`config.mk`:
```
export PLATFORM = ihp-sg13g2
export DESIGN_NAME = issue_scheduler
export DESIGN_NICKNAME = d
export VERILOG_FILES = /design/src/rtl/issue_pkg.sv /design/src/rtl/oldest_picker.sv /design/src/rtl/issue_scheduler.sv
export SDC_FILE = /design/constraint.sdc
export NUM_CORES = 2
export LEC_CHECK = 0
export ABC_AREA = 0
export ABC_CLOCK_PERIOD_IN_PS = 12800
export BUFFER_PORTS_ARGS = -buffer_cell sg13g2_buf_2
export CORE_UTILIZATION = 55
export CTS_CLUSTER_DIAMETER = 200
export CTS_CLUSTER_SIZE = 5
export DETAILED_ROUTE_END_ITERATION = 12
export GPL_ROUTABILITY_DRIVEN = 0
export GPL_TIMING_DRIVEN = 0
export PLACE_DENSITY = 0.89
export SLEW_MARGIN = 40
export SYNTH_ARGS = -nofsm -noshare
export SYNTH_HDL_FRONTEND = slang
export SYNTH_SLANG_ARGS = --single-unit
```
`constraint.sdc`:
```
create_clock -name clk -period 12.8 [get_ports clk]
set_input_delay 1.28 -clock clk [delete_from_list [all_inputs] [get_ports clk]]
set_output_delay 1.28 -clock clk [all_outputs]
set_load 0.005 [all_outputs]
```
`src/rtl/issue_pkg.sv`:
```
// Shared types for the issue scheduler: functional-unit class encoding.
package issue_pkg;

  localparam int FU_CLASS_W = 2;

  // Class of work a candidate needs / a port serves.
  typedef enum logic [FU_CLASS_W-1:0] {
    FU_ALU    = 2'd0,
    FU_MEM    = 2'd1,
    FU_BR     = 2'd2,
    FU_MULDIV = 2'd3
  } fu_class_e;

endpackage : issue_pkg

```
`src/rtl/oldest_picker.sv`:
```
// Combinational oldest-first selector: given a request mask and a ROB-relative
// age per requester, returns a one-hot vector naming the oldest requester.
// Equal ages resolve to the lowest index. An empty mask yields all zeros.
module oldest_picker #(
  parameter int NUM_REQ = 4,
  parameter int AGE_W   = 7
) (
  input  logic [NUM_REQ-1:0]            req_i,
  input  logic [NUM_REQ-1:0][AGE_W-1:0] age_i,
  output logic [NUM_REQ-1:0]            grant_o
);

  // A requester wins unless some other active requester is strictly older,
  // or equally old with a lower index.
  always_comb begin
    for (int i = 0; i < NUM_REQ; i++) begin
      grant_o[i] = req_i[i];
      for (int j = 0; j < NUM_REQ; j++) begin
        if ((j != i) && req_i[j] &&
            ((age_i[j] < age_i[i]) || ((age_i[j] == age_i[i]) && (j < i)))) begin
          grant_o[i] = 1'b0;
        end
      end
    end
  end

endmodule : oldest_picker

```
`src/rtl/issue_scheduler.sv`:
```
// Out-of-order issue scheduler. Each cycle, free functional-unit ports are
// filled in ascending port order with the oldest ready candidate of the
// matching class. Issued ops are registered per port; ops that occupy a port
// for several cycles are tracked with a per-port busy countdown.
module issue_scheduler
  import issue_pkg::*;
#(
  parameter int NUM_CAND  = 4,
  parameter int NUM_FU    = 4,
  parameter int ROB_IDX_W = 7,
  parameter int OCC_W     = 5,
  parameter int PAYLOAD_W = 128,
  parameter logic [NUM_FU*FU_CLASS_W-1:0] FU_CLASS_MAP = {FU_BR, FU_MEM, FU_ALU, FU_ALU}
) (
  input  logic                           clk,
  input  logic                           rst,
  input  logic                           flush,
  input  logic [ROB_IDX_W-1:0]           rob_head,
  input  logic [NUM_CAND-1:0]            cand_valid,
  input  logic [NUM_CAND*FU_CLASS_W-1:0] cand_class,
  input  logic [NUM_CAND*ROB_IDX_W-1:0]  cand_rob_idx,
  input  logic [NUM_CAND*OCC_W-1:0]      cand_occ,
  input  logic [NUM_CAND*PAYLOAD_W-1:0]  cand_payload,
  output logic [NUM_CAND-1:0]            cand_ack,
  input  logic [NUM_FU-1:0]              fu_stall,
  output logic [NUM_FU-1:0]              iss_valid,
  output logic [NUM_FU*ROB_IDX_W-1:0]    iss_rob_idx,
  output logic [NUM_FU*PAYLOAD_W-1:0]    iss_payload,
  output logic [NUM_FU-1:0]              fu_busy
);

  // Age relative to the ROB head; modular subtraction keeps ordering correct
  // across ROB index wrap-around.
  logic [NUM_CAND-1:0][ROB_IDX_W-1:0] cand_age;

  // Candidates eligible for any port this cycle. Nothing is offered during a
  // flush or while reset is held, which forces cand_ack low.
  logic [NUM_CAND-1:0] avail_base;

  // Compute each candidate's age from the ROB head.
  always_comb begin
    for (int c = 0; c < NUM_CAND; c++) begin
      cand_age[c] = cand_rob_idx[c*ROB_IDX_W +: ROB_IDX_W] - rob_head;
    end
  end

  assign avail_base = (flush || rst) ? '0 : cand_valid;

  // One slice per port. The availability mask and the accumulated ack are
  // passed from port p-1 to port p, so a candidate taken by a lower port is
  // never offered to a higher one.
  for (genvar p = 0; p < NUM_FU; p++) begin : g_port
    logic [NUM_CAND-1:0]  avail_in;
    logic [NUM_CAND-1:0]  avail_out;
    logic [NUM_CAND-1:0]  ack_in;
    logic [NUM_CAND-1:0]  ack_out;
    logic [NUM_CAND-1:0]  class_hit;
    logic [NUM_CAND-1:0]  req;
    logic [NUM_CAND-1:0]  grant;
    logic                 port_free;
    logic [ROB_IDX_W-1:0] sel_rob;
    logic [PAYLOAD_W-1:0] sel_payload;
    logic [OCC_W-1:0]     sel_occ;

    logic                 valid_q,   valid_d;
    logic [ROB_IDX_W-1:0] rob_q,     rob_d;
    logic [PAYLOAD_W-1:0] payload_q, payload_d;
    logic [OCC_W-1:0]     busy_q,    busy_d;

    if (p == 0) begin : g_head
      assign avail_in = avail_base;
      assign ack_in   = '0;
    end else begin : g_chain
      assign avail_in = g_port[p-1].avail_out;
      assign ack_in   = g_port[p-1].ack_out;
    end

    for (genvar c = 0; c < NUM_CAND; c++) begin : g_class
      assign class_hit[c] = (cand_class[c*FU_CLASS_W +: FU_CLASS_W] ==
                             FU_CLASS_MAP[p*FU_CLASS_W +: FU_CLASS_W]);
    end

    // A port can accept a new op once its occupancy has drained and its
    // current issue slot is empty or being consumed this cycle.
    assign port_free = (busy_q == '0) && (!valid_q || !fu_stall[p]);
    assign req       = avail_in & class_hit & {NUM_CAND{port_free}};

    oldest_picker #(
      .NUM_REQ (NUM_CAND),
      .AGE_W   (ROB_IDX_W)
    ) u_picker (
      .req_i   (req),
      .age_i   (cand_age),
      .grant_o (grant)
    );

    assign avail_out = avail_in & ~grant;
    assign ack_out   = ack_in | grant;

    // Steer the granted candidate's fields onto this port (one-hot AND-OR mux).
    always_comb begin
      sel_rob     = '0;
      sel_payload = '0;
      sel_occ     = '0;
      for (int c = 0; c < NUM_CAND; c++) begin
        if (grant[c]) begin
          sel_rob     = sel_rob     | cand_rob_idx[c*ROB_IDX_W +: ROB_IDX_W];
          sel_payload = sel_payload | cand_payload[c*PAYLOAD_W +: PAYLOAD_W];
          sel_occ     = sel_occ     | cand_occ[c*OCC_W +: OCC_W];
        end
      end
    end

    // Next-state for the issue register and occupancy counter. A grant only
    // happens when the counter is zero, so load and decrement never collide.
    // NOTE: every _d starts from its _q so no path leaves a variable unassigned (no latch).
    always_comb begin
      valid_d   = valid_q;
      rob_d     = rob_q;
      payload_d = payload_q;
      busy_d    = busy_q;
      if (|grant) begin
        valid_d   = 1'b1;
        rob_d     = sel_rob;
        payload_d = sel_payload;
        busy_d    = sel_occ;
      end else begin
        if (busy_q != '0) begin
          busy_d = busy_q - {{(OCC_W-1){1'b0}}, 1'b1};
        end
        // A flush squashes the held issue even if the unit is stalled; the
        // busy count keeps draining since the unit is still occupied.
        if (flush || !fu_stall[p]) begin
          valid_d = 1'b0;
        end
      end
    end

    // Per-port state registers with asynchronous reset.
    // NOTE: index and payload flops are reset as well so the issue outputs read
    // all-zero during reset rather than stale data.
    always_ff @(posedge clk or posedge rst) begin
      if (rst) begin
        valid_q   <= 1'b0;
        rob_q     <= '0;
        payload_q <= '0;
        busy_q    <= '0;
      end else begin
        // NOTE: non-blocking assignments so every flop samples pre-edge values.
        valid_q   <= valid_d;
        rob_q     <= rob_d;
        payload_q <= payload_d;
        busy_q    <= busy_d;
      end
    end

    assign iss_valid[p]                             = valid_q;
    assign iss_rob_idx[p*ROB_IDX_W +: ROB_IDX_W]    = rob_q;
    assign iss_payload[p*PAYLOAD_W +: PAYLOAD_W]    = payload_q;
    assign fu_busy[p]                               = (busy_q != '0);
  end : g_port

  assign cand_ack = g_port[NUM_FU-1].ack_out;

endmodule : issue_scheduler
```
==> load_flow_metrics.sql <==
INSERT INTO impl_metrics (metric_group, metric, value, unit) VALUES
('global_routing', 'grt_antenna_before_repair', '5', ''),
('finish', 'post_route_cells_drive_above_1_share', '19.9', '%'),
('route', 'vias', '50700', ''),
('cts', 'clock_buffers_created_by_tritoncts', '162', ''),
('route', 'antenna_violating_nets_post_route', '0', ''),
('sta', 'fin_skew', '0.0120', 'ns'),
('sta', 'max_slew.worst_pin.slew', '0.592', 'ns'),
('logic_synthesis', 'post_synth_xor_area_fraction', '0.695', '%'),
('cts', 'post_cts_hold_buffer_count', '0', ''),
('die', 'die_width', '394', 'um'),
('sta', 'whs', '0.302', 'ns'),
('finish', 'nets', '6671', ''),
('finish', 'synthToLayoutAreaGrowth', '23.8', '%'),
('route', 'routedLengthmetal2', '112', 'mm'),
('logic_synthesis', 'ys_warn_count', '1', ''),
('logic_synthesis', 'synthTopCellsByCount', 'a22oi_1 (977), buf_1 (617), dfrbpq_1 (564)', ''),
('cts', 'cts_tree', 'built', ''),
('die', 'placement_rows', '94', ''),
('placed_design', 'port_buffers', '611', ''),
('flow_run', 'drv.max_cap_violation_count', '0', ''),
('logic_synthesis', 'sequential_cell_area_fraction_in_the_yosys_report', '38.9', '%'),
('sta', 'layout_min_cycle_time', '6.75', 'ns'),
('cts', 'cts_post_setup_buffers_inserted', '0', ''),
('critical_path', 'crit_path_start_kind', 'input pin', ''),
('logic_synthesis', 'syn-mean-instance-area', '14.6', 'um2'),
('cts', 'cts_max_level', '5', ''),
('sta', 'grt_setup_unrepaired', 'false', ''),
('critical_path', 'worst-setup-path-type', 'in2out', ''),
('logic_synthesis', 'synth_top_area_cell', 'dfrbpq_1', ''),
('worst_hold_path', 'holdCritPathClass', 'reg2reg', ''),
('pwr', 'maximum_resistive_drop_on_vdd', '3720', 'uV'),
('cts', 'clock_tree.buffer_depth', '4', ''),
('cts', 'cts.root.buffer_cell', 'buf_16', ''),
('run_status', 'failed_checks', 'fanout limit', ''),
('run_status', 'run_status', 'finished with violations', ''),
('sta', 'max_clock_freq', '148', 'MHz'),
('sta', 'finalHoldViolations', '0', ''),
('logic_synthesis', 'yosys.area_share.simple', '17.3', '%'),
('logic_synthesis', 'post_synthesis_compound_gate_area_fraction', '23.0', '%'),
('sta', 'totalNegativeSetupSlack', '0', 'ns'),
('route', 'dr.pass1.iters', '6', ''),
('die', 'top_level_ports', '1138', ''),
('logic_synthesis', 'synth_flop_cell', 'dfrbpq_1', ''),
('die', 'die_y', '394', 'um'),
('logic_synthesis', 'ys_top_cells_by_area', 'dfrbpq_1 (39%), a22oi_1 (15%), buf_1 (6.3%)', ''),
('cts', 'clkSinkCount', '564', ''),
('critical_path', 'timing.critical_path.arrival', '5.47', 'ns'),
('logic_synthesis', 'yosys.cell_types.count', '38', ''),
('global_routing', 'grt_max_degree', '17', ''),
('critical_path', 'path_max_fanout', '8', ''),
('die', 'die_outline_area', '156000', 'um2'),
('logic_synthesis', 'postSynthNetCount', '5443', ''),
('route', 'postRouteWirelength', '323', 'mm'),
('route', 'wl_metal4', '65.7', 'mm'),
('cts', 'cts_resized', '0', ''),
('route', 'via_per_inst', '8.31', ''),
('critical_path', 'crit_path_end_kind', 'primary output', ''),
('logic_synthesis', 'post-synth-top-count-cell', 'a22oi_1', ''),
('logic_synthesis', 'synth_comb_area_leader', 'compound AO/OA/AOI/OAI gates', ''),
('route', 'metal3RoutedLength', '133', 'mm'),
('logic_synthesis', 'yosysTopAreaCellShare', '38.9', '%'),
('die', 'floorplan.core_area', '128000', 'um2'),
('pwr', 'power.density_cell_area', '90.7', 'nW/um2'),
('logic_synthesis', 'cell_count_after_synthesis', '4857', ''),
('route', 'drt-initial-drc-count', '8930', ''),
('global_routing', 'number_of_global_route_vias_before_repair', '45900', ''),
('critical_path', 'required', '11.52', 'ns'),
('sta', 'drv_fanout', '1', ''),
('finish', 'layout.cell_area.non_filler', '87900', 'um2'),
('die', 'initial_utilization', '55.7', '%'),
('pwr', 'total_leakage_power', '3290', 'nW');
[flip-flops by register name (all words and copies together) (netlist names)]
signal            count
g_port.busy_q        20
g_port.payload_q    512
g_port.rob_q         28
g_port.valid_q        4
[report_power, final]
group	internal, mW	switching [mW]	total [mW]
Sequential	3.26	0.270	3.53
Combinational	0.715	0.920	1.64
Clock	2.01	0.800	2.81
[layer usage]
layer   track usage, %  vias up  share of wire (%)
Metal5            1.93        -                3.8
Metal4            10.8     1053                 20
Metal3            39.3     6807                 41
Metal2            53.0    22800                 35
Metal1               -    20000                  -
[critical path, stage by stage]
cell      delay (ns)
buf_2           0.08
buf_8           0.08
buf_1           0.19
inv_2           0.11
buf_1           0.18
o21ai_1         0.20
a21oi_1         0.19
a221oi_1        0.23
nand3_1         0.21
nand2_1         0.08
buf_2           0.12
buf_8           0.09
buf_1           0.16
nand2_1         0.09
a221oi_1        0.22
buf_4           0.18
o21ai_1         0.10
a22oi_1         0.09
and4_1          0.20
buf_8           0.11
buf_16          0.08
buf_1           0.37
buf_8           0.19
buf_1           0.32
or4_1           0.20
buf_2           0.10
[per-stage QoR]
stage / worst slack [ns] / power [mW] / instances
6_report: 6.05 / 7.98 / 6102
4_1_cts: 6.27 / 7.87 / 6099
2_1_floorplan: 1.75 / 4.25 / 4857
5_1_grt: 5.97 / 8.13 / 6102
3_5_place_dp: 6.30 / 5.07 / 5921
3_3_place_gp: -2.10 / 5.10 / 5468
[final timing paths]
path	from	slack [ns]	end	cells after the start
setup / recovery	cand_rob_idx[1]	6.05	cand_ack[2]	26
max in group asynchronous	rst	9.81	g_port[1].payload_q[57]	8
hold / removal	g_port[3].payload_q[22]	0.30	g_port[3].payload_q[22]	2
min in group asynchronous	rst	1.79	g_port[3].payload_q[119]	4
setup reg to reg	g_port[0].busy_q[0]	9.11	g_port[0].payload_q[67]	19
hold reg to reg	g_port[3].payload_q[22]	0.30	g_port[3].payload_q[22]	2
[area by class of cell]
cell class                 count  area, um2
sequential                   564      27600
inverter                     183       1000
clock inverter                 1       5.44
buffer                      1012      10600
multi-input combinational   3098      31800
antenna                        3       16.3
clock buffer                 177       8030
timing repair buffer        1064       8830
fill                        5596      39700
[cell families after synthesis]
family | count (synthesis)
AO/OA/AOI/OAI | 1474
XOR/XNOR | 34
buffers and inverters | 1195
flip-flops | 564
multiplexers | 151
AND/OR/NAND/NOR | 1439
[cell usage in the layout (no fill, tap or decap), types with 5 or more instances in the layout]
master / synthesis / final
buf_1: 617 / 1070
a22oi_1: 977 / 977
buf_2: 167 / 778
dfrbpq_1: 564 / 564
nor2_1: 445 / 445
nor2b_1: 274 / 274
nand3_1: 265 / 265
nand2_1: 228 / 228
a21oi_1: 200 / 200
a221oi_1: 199 / 199
buf_16: 19 / 196
inv_1: 181 / 182
mux2_1: 151 / 151
buf_4: 134 / 134
buf_8: 75 / 75
o21ai_1: 70 / 70
nand2b_1: 54 / 54
and2_1: 47 / 47
nor3_1: 25 / 25
a21o_1: 23 / 23
xnor2_1: 18 / 18
xor2_1: 16 / 16
nor4_1: 14 / 14
and3_1: 12 / 12
or4_1: 11 / 11
and4_1: 11 / 11
nand4_1: 9 / 9
or3_1: 8 / 8
or2_1: 8 / 8
nor4_2: 7 / 7
nand3b_1: 5 / 5
a21oi_2: 5 / 5
Note: power is estimated with default switching activity, not from simulation.
